[src/rtl/md_counter_pkg.sv]
// Shared constants and parameter legality check for the up/down modulo-N counter.
package md_counter_pkg;

  localparam logic [1:0] MODE_WRAP    = 2'b00;
  localparam logic [1:0] MODE_SAT     = 2'b01;
  localparam logic [1:0] MODE_ONESHOT = 2'b10;

  localparam int unsigned MAX_WIDTH = 32;

  // WIDTH in 1..32 and MODULUS in 2..2^WIDTH.
  function automatic bit params_legal(input int unsigned width,
                                      input longint unsigned modulus);
    return (width >= 1) && (width <= MAX_WIDTH) &&
           (modulus >= 64'd2) && (modulus <= (64'd1 << width));
  endfunction

endpackage

[src/rtl/md_counter_nxt.sv]
// Combinational next-count logic: terminal detect, modulo step and terminal action.
module md_counter_nxt
  import md_counter_pkg::*;
#(
  parameter int unsigned      WIDTH   = 4,
  parameter longint unsigned  MODULUS = 16
) (
  input  logic [WIDTH-1:0] count_i,
  input  logic             up_i,
  input  logic [1:0]       mode_i,
  output logic [WIDTH-1:0] next_count_o,
  output logic             at_term_o,
  output logic             wrap_evt_o
);

  localparam int unsigned      CW      = WIDTH + 1;
  localparam logic [CW-1:0]    MOD_X   = CW'(MODULUS);
  localparam logic [WIDTH-1:0] MAX_CNT = WIDTH'(MODULUS - 64'd1);

  logic [CW-1:0]    inc_w;
  logic [WIDTH-1:0] inc_mod;
  logic [WIDTH-1:0] dec_mod;
  logic [WIDTH-1:0] step;
  logic             is_wrap;

  // Extra carry bit keeps MODULUS == 2^WIDTH unambiguous.
  assign inc_w   = {1'b0, count_i} + CW'(1);
  assign inc_mod = (inc_w == MOD_X) ? '0 : inc_w[WIDTH-1:0];
  assign dec_mod = (count_i == '0) ? MAX_CNT : (count_i - WIDTH'(1));
  assign step    = up_i ? inc_mod : dec_mod;

  // Reserved mode 2'b11 behaves as WRAP.
  assign is_wrap = (mode_i != MODE_SAT) && (mode_i != MODE_ONESHOT);

  assign at_term_o    = up_i ? (count_i == MAX_CNT) : (count_i == '0);
  assign wrap_evt_o   = at_term_o & is_wrap;
  assign next_count_o = (at_term_o && !is_wrap) ? count_i : step;

endmodule

[src/rtl/md_counter_updn_mod.sv]
// Parametrised up/down modulo-N counter with wrap/saturate/one-shot terminal modes
// and a combinational cascade terminal count.
module md_counter_updn_mod
  import md_counter_pkg::*;
#(
  parameter int unsigned      WIDTH   = 4,
  parameter longint unsigned  MODULUS = 16
) (
  input  logic             clk,
  input  logic             rst,
  input  logic             en,
  input  logic             up,
  input  logic             sclr,
  input  logic             load,
  input  logic [WIDTH-1:0] din,
  input  logic [1:0]       mode,
  output logic [WIDTH-1:0] count,
  output logic             tc,
  output logic             wrap,
  output logic             done
);

  localparam int unsigned      CW      = WIDTH + 1;
  localparam logic [CW-1:0]    MOD_X   = CW'(MODULUS);
  localparam logic [WIDTH-1:0] MAX_CNT = WIDTH'(MODULUS - 64'd1);

  if (!params_legal(WIDTH, MODULUS)) begin : g_bad_params
    $error("md_counter_updn_mod: illegal WIDTH/MODULUS combination");
  end

  logic [WIDTH-1:0] count_q, count_d;
  logic             wrap_q, wrap_d;
  logic             done_q, done_d;
  logic [WIDTH-1:0] nxt_count;
  logic             at_term;
  logic             wrap_evt;

  md_counter_nxt #(
    .WIDTH   (WIDTH),
    .MODULUS (MODULUS)
  ) u_nxt (
    .count_i      (count_q),
    .up_i         (up),
    .mode_i       (mode),
    .next_count_o (nxt_count),
    .at_term_o    (at_term),
    .wrap_evt_o   (wrap_evt)
  );

  // Priority: sclr > load > en; a completed one-shot ignores en.
  always_comb begin
    count_d = count_q;
    done_d  = done_q;
    wrap_d  = 1'b0;
    if (sclr) begin
      count_d = '0;
      done_d  = 1'b0;
    end else if (load) begin
      count_d = ({1'b0, din} >= MOD_X) ? MAX_CNT : din;
      done_d  = 1'b0;
    end else if (en && !done_q) begin
      count_d = nxt_count;
      wrap_d  = wrap_evt;
      if (at_term && (mode == MODE_ONESHOT)) begin
        done_d = 1'b1;
      end
    end
  end

  always_ff @(posedge clk or posedge rst) begin
    if (rst) begin
      count_q <= '0;
      wrap_q  <= 1'b0;
      done_q  <= 1'b0;
    end else begin
      count_q <= count_d;
      wrap_q  <= wrap_d;
      done_q  <= done_d;
    end
  end

  assign count = count_q;
  assign wrap  = wrap_q;
  assign done  = done_q;
  assign tc    = en & at_term;

`ifndef SYNTHESIS
  a_count_range: assert property (@(posedge clk) disable iff (rst)
    ({1'b0, count_q} < MOD_X));
  a_wrap_idle: assert property (@(posedge clk) disable iff (rst)
    (wrap_q && !en) |=> !wrap_q);
`endif

endmodule
[config.mk]
export PLATFORM = ihp-sg13g2
export DESIGN_NAME = md_counter_updn_mod
export DESIGN_NICKNAME = d
export VERILOG_FILES = /design/src/rtl/md_counter_pkg.sv /design/src/rtl/md_counter_nxt.sv /design/src/rtl/md_counter_updn_mod.sv
export SDC_FILE = /design/constraint.sdc
export NUM_CORES = 1
export LEC_CHECK = 0
export BUFFER_PORTS_ARGS = -buffer_cell sg13g2_buf_2
export CORE_AREA = 25 25 88 91
export CTS_CLUSTER_SIZE = 6
export DETAILED_ROUTE_END_ITERATION = 7
export DIE_AREA = 0 0 113 116
export PLACE_DENSITY = 0.35
export SLEW_MARGIN = 20
export SYNTH_ARGS = -nofsm -noshare
export SYNTH_HDL_FRONTEND = slang
export SYNTH_SLANG_ARGS = --single-unit
[constraint.sdc]
create_clock -name clk -period 2.02 [get_ports clk]
set_input_delay 0.101 -clock clk [delete_from_list [all_inputs] [get_ports clk]]
set_output_delay 0.101 -clock clk [all_outputs]
set_load 0.03 [all_outputs]
=== Yosys cells after proc, flatten, opt, wreduce, memory -nomap -nowiden ===
Cells that the tools add are included.

* Equal/unequal tests: 6
* Bitwise logic cells: 2
* Reductions and logical operators: 11
* Add/subtract/negate cells: 2
* Muxes and demuxes: 15

{| class="wikitable"
|+ Operators by type and width
! kind !! number
|-
| two-way mux 4 bit || 7
|-
| two-way mux 1 bit || 8
|-
| nonzero test 3 bit || 2
|-
| adder 4 x 1 -> 5 bit, second input constant || 1
|-
| == test 5 bit, second input constant || 1
|-
| == test 4 bit, second input constant || 1
|-
| logical AND 1 bit || 4
|-
| zero test 4 bit || 1
|-
| AND reduction 2 bit || 2
|-
| subtractor 4 x 1 -> 4 bit, second input constant || 1
|-
| != test 3 bit, second input constant || 1
|-
| bitwise AND 1 bit || 2
|-
| == test 2 bit, second input constant || 1
|-
| zero test 1 bit || 2
|-
| != test 2 x 1 -> 1 bit, second input constant || 1
|-
| != test 2 bit, second input constant || 1
|}

* Logic and storage cells: 39
* Register bits: 6
* Output and inout port bits: 7
* Input port bits: 12

=== Depth between registers and ports, before layout ===
Gate-level depths: netlist (run 1).

* Depth after elaboration: 8
* Gate-level depth with buffers: 6

=== Hierarchy ===
Synthesis (run 1) repeated with hierarchy kept, for this count alone.

* Cell total of the unflattened synthesis: 57
* Area, all modules: 829.1 sq um

{| class="wikitable"
|+ By module, submodules not included
! module !! cells an instance !! times used !! sequential area each (sq um) !! area an instance (sq um)
|-
| md_counter_updn_mod || 32 || 1 || 293.9 || 557.0
|-
| md_counter_nxt || 25 || 1 || 0.0 || 272.0
|}

=== Worst setup path before layout (run 1) ===
Ideal clock, no wire load.

* Path kind: register to register
* Start point: register count_q[0] (netlist: count[0])
* End point: register done_q (netlist: done)
* Arrival time: 0.960 ns
* Path slack: 0.930 ns
* Setup time: 0.130 ns
* Data required time: 1.890 ns
* Stages on the path, launching flop included: 7
* Path through: dfrbpq_1 > buf_8 > nor4_1 > mux2_2 > and2_2 > a21oi_1 > nor3_1

* Cells in the longest elaborated chain, start to end: 5

{| class="wikitable"
|+ Ends and longest elaborated chain
! item !! RTL line !! RTL
|-
| from (decl) || md_counter_updn_mod.sv:31 || <nowiki>logic [WIDTH-1:0] count_q, count_d;</nowiki>
|-
| from (signal assigned) || md_counter_updn_mod.sv:76 || <nowiki>count_q <= count_d;</nowiki>
|-
| == test 4 bit / zero test 4 bit (equally long branches) || md_counter_nxt.sv:35 || <nowiki>assign at_term_o = up_i ? (count_i == MAX_CNT) : (count_i == '0);</nowiki>
|-
| two-way mux 1 bit * || md_counter_nxt.sv:35 ||
|-
| logical AND 1 bit * || md_counter_updn_mod.sv:64 || <nowiki>if (at_term && (mode == MODE_ONESHOT)) begin</nowiki>
|-
| nonzero test 3 bit (no source line) * || n/a ||
|-
| AND reduction 2 bit (no source line) * || n/a ||
|-
| to (signal assigned) || md_counter_updn_mod.sv:78 || <nowiki>done_q <= done_d;</nowiki>
|-
| to (decl) || md_counter_updn_mod.sv:33 || <nowiki>logic done_q, done_d;</nowiki>
|}

Every way passes the cells marked *; elsewhere a longest branch is shown, timed or not.
A chain may end at the register's enable or synchronous reset.

=== Worst setup path in the final report (run 1) ===
* Start point: register count_q[0] (netlist: count[0])
* End point: output tc

* Cells in the longest elaborated chain, start to end: 3

{| class="wikitable"
|+ Ends and longest elaborated chain
! item !! RTL line !! RTL
|-
| == test 4 bit / zero test 4 bit (equally long branches) || md_counter_nxt.sv:35 ||
|-
| two-way mux 1 bit * || md_counter_nxt.sv:35 ||
|-
| bitwise AND 1 bit * || md_counter_updn_mod.sv:85 || <nowiki>assign tc = en & at_term;</nowiki>
|-
| to (decl) || md_counter_updn_mod.sv:18 || <nowiki>output logic tc,</nowiki>
|}

Marks and branches as above.

==> impl_metrics.py, run 1 <==
metrics = {
    "critical_path": {
        "end_kind": "output pin",
        "worstPathMaxFanout": 8,
        "cp.required_ps": 1920,
        "arrival_ps": 1060,
        "cp-start-kind": "flip-flop",
        "path_class": "flip-flop to output pin",
    },
    "clocking": {
        "cts_buffers": 3,
        "clock_sinks": 6,
        "htreeDepth": 1,
        "cts_buffer_depth": 2,
        "cts_root_buffer": "buf_2",
        "cts_tree": "built",
        "cts_resized": 0,
        "clk_pin_slew_ps": 40,
        "cts_setup_buffers": 0,
        "insertion_delay_ps": 140,
        "postCtsHoldBufs": 0,
    },
    "route": {
        "metal3_length_um": 994,
        "drt_iter0_drc": 24,
        "wl_per_cell_um": 27.56,
        "wl_metal4_um": 0,
        "drc": 0,
        "viasPerCell": 6.121,
        "firstDrtPassIters": 4,
        "drtAntennaViolNets": 0,
        "via_count": 404,
        "wirelength_metal2_um": 824,
        "wl_um": 1819,
    },
    "final_layout": {
        "nets": 80,
        "drive_above_1_share_pct": 37.88,
        "finalNonFillerCells": 66,
        "diodes": 0,
        "fill_cells": 292,
        "fin_area_um2": 909.0,
        "final_util_pct": 22.67,
        "synthToLayoutAreaGrowth_pct": 24.94,
    },
    "sta": {
        "drv_fanout": 0,
        "finalCritPeriodShare_pct": 57.55,
        "slew_headroom_pct": 91.26,
        "hold_ws_ps": 88.94,
        "drv_slew": 0,
        "tightest_slew_ps": 219.0,
        "hold_viol": 0,
        "fmax_ghz": 0.8602,
        "fin_tns_setup_ps": 0,
        "period_needed_ps": 1163,
        "setup_slack_ps": 857.5,
        "finalSetupViolCount": 0,
        "skew_ps": 0.5247,
        "grt_setup_unrepaired": "no",
    },
    "floorplan": {
        "nWellTaps": 0,
        "die_y_um": 116,
        "start_util_pct": 18.14,
        "core_region_area_um2": 4010,
        "fp.dieW_um": 113,
        "ios": 19,
        "dieArea_um2": 13110,
        "rows": 17,
    },
    "placement": {
        "numPlacedInstances": 63,
        "gp_congestion": 0.4882,
        "portBuffers": 18,
        "place_ws_ps": 883.2,
        "place_area_um2": 881.8,
        "dpl.hpwl_um": 1544,
    },
    "synth": {
        "yosys-top-cells-count": "6 x dfrbpq_1, 4 x a21oi_1, 4 x nand3_1, 4 x xnor2_1",
        "synth.area.mux_share_pct": 2.743,
        "yosysTopAreaCell": "dfrbpq_1",
        "synth_top_flop_cell": "dfrbpq_1",
        "synthCells": 44,
        "synth_compound_area_share_pct": 14.71,
        "synth_seq_cells": 6,
        "yosysMostFrequentCell": "dfrbpq_1",
        "syn-num-nets": 56,
        "synthTopCellsByArea": "dfrbpq_1 40%, xnor2_1 8.0%, a21oi_1 5.0%",
        "synthDistinctLibCells": 22,
        "yosys.area.top_type_share_pct": 40.40,
        "yosys.area_share.simple_pct": 24.69,
        "yosys.area_share.xor_xnor_pct": 11.97,
        "syn_area_per_cell_um2": 16.54,
        "ys_seq_area_share_pct": 40.40,
        "yosys_warnings": 1,
        "netlist_area_um2": 727.6,
        "synth_comb_area_leader": "simple AND/OR/NAND/NOR gates",
    },
    "global_route": {
        "grt_overflow_total": 0,
        "grt_pass1_vias": 464,
        "antenna_found_initial": 0,
        "grt_pass1_wl_um": 2822,
        "grt_max_degree": 9,
        "grt.total_usage_pct": 2.012,
    },
    "run_status": {
        "status": "complete, no violations",
    },
    "hold_path": {
        "hp-class": "primary input to flip-flop",
    },
    "pwr": {
        "peakVddDrop_mv": 1.589,
        "p_leak_nw": 195.6,
        "power_density_nw_per_um2": 317.9,
        "fin_total_pwr_mw": 0.2890,
    },
    "run": {
        "max-cap-violations": 0,
    },
}
critical path: stages (launching register included):
cell	delay (ps)
dfrbpq_1	180
buf_1	150
nor4_1	180
mux2_2	170
and2_2	120
buf_2	120
power by group:
part           switching [mW]  total, mW  internal [mW]
sequential            0.00419      0.173          0.169
combinational          0.0337     0.0594         0.0258
clock                  0.0272     0.0565         0.0292
registers in the layout, indices dropped and copies added (netlist names):
name	flops
count	4
done	1
wrap	1
final timing paths:
path,from,end,slack [ps],cells after the start
setup / recovery,count[0],tc,860,5
setup reg to reg,count[0],count[2],870,6
max in group asynchronous,rst,count[3],1700,2
hold reg to reg,done,done,320,2
hold / removal,sclr,done,90,2
min in group asynchronous,rst,done,290,2
layout by cell type, fill, tap and decap left out, types with 2 or more instances in the layout:
cell type,n
inv_1,3
a21oi_1,4
nand4_1,2
nor4_1,2
nand3_1,4
dfrbpq_1,6
buf_1,2
a221oi_1,2
xnor2_1,4
buf_2,21
o21ai_1,3
xor2_1,2
layer usage:
metal / GRT usage, % / share of wire (%) / vias up
Metal5: 0 / 0 / -
Metal3: 3.891 / 55 / 0
Metal1: - / - / 212
Metal4: 0 / 0 / 0
Metal2: 4.149 / 45 / 192
area by class of cell:
type,instances,area [um2],share of cell area (%)
multi-input cells,34,393.7,43.31
repair buffers,20,177.8,19.56
flip-flops and latches,6,293.9,32.34
clock buffers,3,27.22,2.994
inverters,3,16.33,1.796
logic make-up after synthesis:
group | Yosys count
mux | 1
xor+xnor | 6
compound gates | 10
buf+inv | 4
flops | 6
simple gates | 17
(Power assumes the default switching activity.)
==> inputs of run 2 (changes only) <==
clock period = 1.09 ns   (was 2.02 ns; I/O delays follow)
==> run 2 against run 1 <==
Against the previous run: register-to-register slack worse by 760 ps; cell count up 3.0%; first-iteration DRC count up 67%; combinational power up 85%; clock power up 110%; critical path type is now flip-flop to flip-flop; critical endpoint is now count[2]; largest cell class unchanged; largest power group unchanged.
==> impl_metrics.py, run 2 (same netlist as run 1, synthesis figures left out) <==
metrics = {
    "global_route": {
        "grt.total_usage_pct": 2.207,
        "grt_pass1_vias": 449,
        "antenna_found_initial": 0,
        "grt_pass1_wl_um": 2966,
        "grt_max_degree": 9,
        "grt_overflow_total": 0,
    },
    "final_layout": {
        "area.sequential_um2": 299.4,
        "synthToLayoutAreaGrowth_pct": 29.18,
        "final_cell_mix": "21 x buf_2, 4 x xnor2_1, 4 x a21oi_1, 4 x nand3_1, 4 x buf_1",
        "fill_cells": 308,
        "finalNonFillerCells": 68,
        "final_util_pct": 23.44,
        "largest_register_ffs": 4,
        "drive_above_1_share_pct": 42.65,
        "diodes": 0,
        "nets": 81,
        "multi_input_area_um2": 404.6,
        "layout_commonest_cell": "buf_2",
    },
    "floorplan": {
        "nWellTaps": 0,
        "ios": 19,
        "start_util_pct": 18.14,
        "die_y_um": 116,
        "dieArea_um2": 13110,
        "fp.dieW_um": 113,
        "rows": 17,
        "core_region_area_um2": 4010,
    },
    "placement": {
        "dpl.hpwl_um": 1651,
        "numPlacedInstances": 64,
        "portBuffers": 18,
        "gp_congestion": 0.5172,
        "place_ws_ps": 92.24,
    },
    "critical_path": {
        "cp.required_ps": 1110,
        "r2r_end": "count[2]",
        "end_kind": "flip-flop",
        "rr_worst_depth": 5,
        "arrival_ps": 1000,
        "crit_path_end": "count[2]",
        "cp-start-kind": "flip-flop",
        "path_class": "flip-flop to flip-flop",
        "worstPathMaxFanout": 6,
        "startpoint": "count[2]",
        "r2r_setup_slack_ps": 110,
        "r2r-start": "count[2]",
    },
    "route": {
        "wl_per_cell_um": 28.71,
        "firstDrtPassIters": 3,
        "drtAntennaViolNets": 0,
        "metal3_length_um": 1062,
        "wirelength_metal2_um": 889,
        "viasPerCell": 5.691,
        "wl_um": 1952,
        "wl_metal4_um": 0,
        "via_count": 387,
        "drt_iter0_drc": 40,
        "drc": 0,
    },
    "clocking": {
        "cts_buffer_depth": 2,
        "cts_buffers": 3,
        "cts_tree": "built",
        "htreeDepth": 1,
        "clock_sinks": 6,
        "cts_root_buffer": "buf_2",
        "cts_setup_buffers": 0,
        "clk_pin_slew_ps": 40,
        "insertion_delay_ps": 140,
        "postCtsHoldBufs": 0,
    },
    "hold_path": {
        "min_from": "sclr",
        "hp-class": "primary input to flip-flop",
    },
    "sta": {
        "finalSetupViolCount": 0,
        "grt_setup_unrepaired": "no",
        "fmax_ghz": 1.024,
        "drv_fanout": 0,
        "skew_ps": 1.122,
        "fin_tns_setup_ps": 0,
        "period_needed_ps": 976.2,
        "slew_headroom_pct": 91.63,
        "hold_viol": 0,
        "setup_slack_ps": 113.8,
        "tightest_slew_ps": 210.0,
        "finalCritPeriodShare_pct": 89.56,
        "drv_slew": 0,
    },
    "pwr": {
        "peakVddDrop_mv": 2.916,
        "fin_total_pwr_mw": 0.5543,
        "p_leak_nw": 190.6,
        "power_density_nw_per_um2": 589.8,
    },
    "run_status": {
        "status": "complete, no violations",
    },
    "run": {
        "max-cap-violations": 0,
    },
}
-- run 2: cell types whose count changed in the layout (fill, tap and decap cells not counted) --
cell      previous run  this run
buf_1                2         4
dfrbpq_1             6         3
dfrbpq_2             0         3
nor4_1               2         1
nor4_2               0         1
-- run 2: repair_timing --
item | CTS | global route
setup endpoints to repair | 0 | 3
endpoints found under the hold margin | 0 | 0
resized for setup | 0 | 3
-- run 2: report_power, final --
part | switching (mW) | internal, mW
Clock | 0.0530 | 0.0644
Sequential | 0.0115 | 0.316
Combinational | 0.0601 | 0.0495
Total | 0.125 | 0.430
-- run 2: stage by stage --
| stage | area (um2) | hold slack (ps) |
|---|---|---|
| 6_report | 939.9 | 42.60 |
| 5_1_grt | 939.9 | 33.48 |
| 4_1_cts | 925.3 | 37.75 |
| 3_5_place_dp | 890.9 | 196.4 |
| 3_3_place_gp | 890.9 | 204.6 |
| 2_1_floorplan | 729.4 | 112.4 |
-- run 2: worst min-delay path by stage --
stage	cells past startpoint	to
finish	2	done
global route	2	done
CTS	2	done
detailed placement	2	done
global placement	2	done
floorplan	1	done
-- run 2: final cells by class --
class	instances	area share (%)
repair buffers	21	19.69
flip-flops and latches	6	31.85
clock buffers	4	3.668
inverters	3	1.737
multi-input cells	34	43.05
-- run 2: critical path: stages (launching register included) --
cell	delay [ps]
dfrbpq_2	210
and4_1	100
mux2_2	160
a221oi_1	170
xnor2_1	130
a21oi_1	70
-- run 2: layer usage --
metal	up-vias	track usage [%]	share of wire [%]
Metal1	216	-	-
Metal2	171	3.938	46
Metal5	-	0	0
Metal3	0	4.759	54
Metal4	0	0	0
==> inputs of run 3 (changes only) <==
clock period = 1 ns   (was 1.09 ns; I/O delays follow)
==> run 3 against run 2 <==
Against the previous run: die area stayed put; clock skew up 4.3 ps; total power rose by 13%; count of clock-buffer cells in the layout is the same; cell area rose by 8.9%; first-iteration DRC count down 7.5%; critical path type unchanged; sequential cell count is the same; via count is 14% higher.
==> impl_metrics.py, run 3 (same netlist as run 1, synthesis figures left out) <==
metrics = {
    "clocking": {
        "htreeDepth": 1,
        "cts_buffers": 3,
        "cts_tree": "built",
        "cts_root_buffer": "buf_2",
        "cts_buffer_depth": 2,
        "clk_pin_slew_ps": 50,
        "clock_sinks": 6,
        "insertion_delay_ps": 150,
    },
    "route": {
        "wl_per_cell_um": 26.58,
        "drtAntennaViolNets": 0,
        "viasPerCell": 5.641,
        "drc": 0,
        "via_count": 440,
        "wl_um": 2073,
        "wirelength_metal2_um": 995,
        "wl_metal4_um": 34,
        "firstDrtPassIters": 4,
        "metal3_length_um": 1043,
        "drt_iter0_drc": 37,
    },
    "floorplan": {
        "fp.dieW_um": 113,
        "nWellTaps": 0,
        "dieArea_um2": 13110,
        "core_region_area_um2": 4010,
        "start_util_pct": 18.14,
        "die_y_um": 116,
        "rows": 17,
        "ios": 19,
    },
    "sta": {
        "drv_fanout": 0,
        "hold_ws_ps": 28.70,
        "tightest_slew_ps": 213.9,
        "setup_slack_ps": 5.649,
        "grt_setup_unrepaired": "yes",
        "skew_ps": 5.390,
        "period_needed_ps": 994.4,
        "finalCritPeriodShare_pct": 99.44,
        "drv_slew": 0,
        "slew_headroom_pct": 91.47,
        "hold_viol": 0,
        "fmax_ghz": 1.006,
        "finalSetupViolCount": 0,
        "fin_tns_setup_ps": 0,
    },
    "final_layout": {
        "nets": 91,
        "synthToLayoutAreaGrowth_pct": 40.65,
        "final_cell_mix": "24 x buf_2, 11 x buf_1, 4 x xnor2_1, 4 x nand3_1",
        "largest_register_ffs": 4,
        "diodes": 0,
        "layout_commonest_cell": "buf_2",
        "drive_above_1_share_pct": 42.31,
    },
    "placement": {
        "gp_congestion": 0.4887,
        "portBuffers": 18,
        "dpl.hpwl_um": 1605,
        "place_ws_ps": 4.089,
    },
    "pwr": {
        "p_leak_nw": 186.5,
        "power_density_nw_per_um2": 613.4,
        "peakVddDrop_mv": 3.703,
    },
    "global_route": {
        "antenna_found_initial": 0,
        "grt_max_degree": 9,
        "grt_overflow_total": 0,
        "grt_pass1_wl_um": 3168,
        "grt_pass1_vias": 468,
        "grt.total_usage_pct": 2.372,
    },
    "critical_path": {
        "cp-start-kind": "flip-flop",
        "path_class": "flip-flop to flip-flop",
        "r2r_end": "count[2]",
        "rr_worst_depth": 5,
        "arrival_ps": 1020,
        "worstPathMaxFanout": 6,
        "end_kind": "flip-flop",
        "cp.required_ps": 1030,
        "startpoint": "count[1]",
        "crit_path_end": "count[2]",
        "r2r-start": "count[1]",
        "r2r_setup_slack_ps": 6,
    },
    "run_status": {
        "status": "complete, no violations",
    },
    "run": {
        "max-cap-violations": 0,
    },
    "hold_path": {
        "hp-class": "primary input to flip-flop",
    },
}
==> run 3: worst min path at each step <==
stage               start   end  slack [ps]  cells after the start
floorplan            load  done         110                      1
global placement     sclr  done         190                      2
finish               sclr  done          30                      2
detailed placement   sclr  done         190                      2
global route         sclr  done          20                      2
CTS                  sclr  done          20                      2
==> run 3: final cells by class <==
| type | instances | area, um2 |
|---|---|---|
| flip-flops and latches | 6 | 299.4 |
| repair buffers | 31 | 263.1 |
| fillers | 300 | 2987 |
| clock buffers | 4 | 34.47 |
| multi-input cells | 34 | 410.1 |
| inverters | 3 | 16.33 |
==> run 3: timing repair <==
action | in CTS | in global routing
setup buffers | 10 | 1
hold buffers | 0 | 0
gates resized for setup | 0 | 2
endpoints found under the setup margin | 1 | 5
pin swaps | 2 | 8
==> run 3: power by group <==
group          internal [mW]  switching (mW)
Combinational         0.0664          0.0731
Clock                 0.0703          0.0631
Sequential             0.344          0.0109
Total                  0.480           0.147
==> run 3: per-stage QoR <==
step                      area, um2  instances  total power [mW]  util [%]
after floorplan               749.3         44            0.4386         -
after global placement        903.6         63            0.4828     22.53
after detailed placement      903.6         63            0.4814     22.53
after CTS                      1012         77            0.6303     25.25
after global routing           1023         78            0.6623     25.52
final                          1023         78            0.6277     25.52
==> run 3: layer usage <==
| layer | vias to the layer above | global-route usage, % | share of wire, % |
|---|---|---|---|
| Metal1 | 235 | - | - |
| Metal5 | - | 0 | 0 |
| Metal2 | 197 | 5.345 | 48 |
| Metal3 | 8 | 4.227 | 50 |
| Metal4 | 0 | 0 | 1.6 |
==> run 3: worst max-delay path: stages (launching register included) <==
cell      delay, ps
dfrbpq_2        210
buf_2            90
or3_2           170
a221oi_1        180
xnor2_1         140
a21oi_1          80
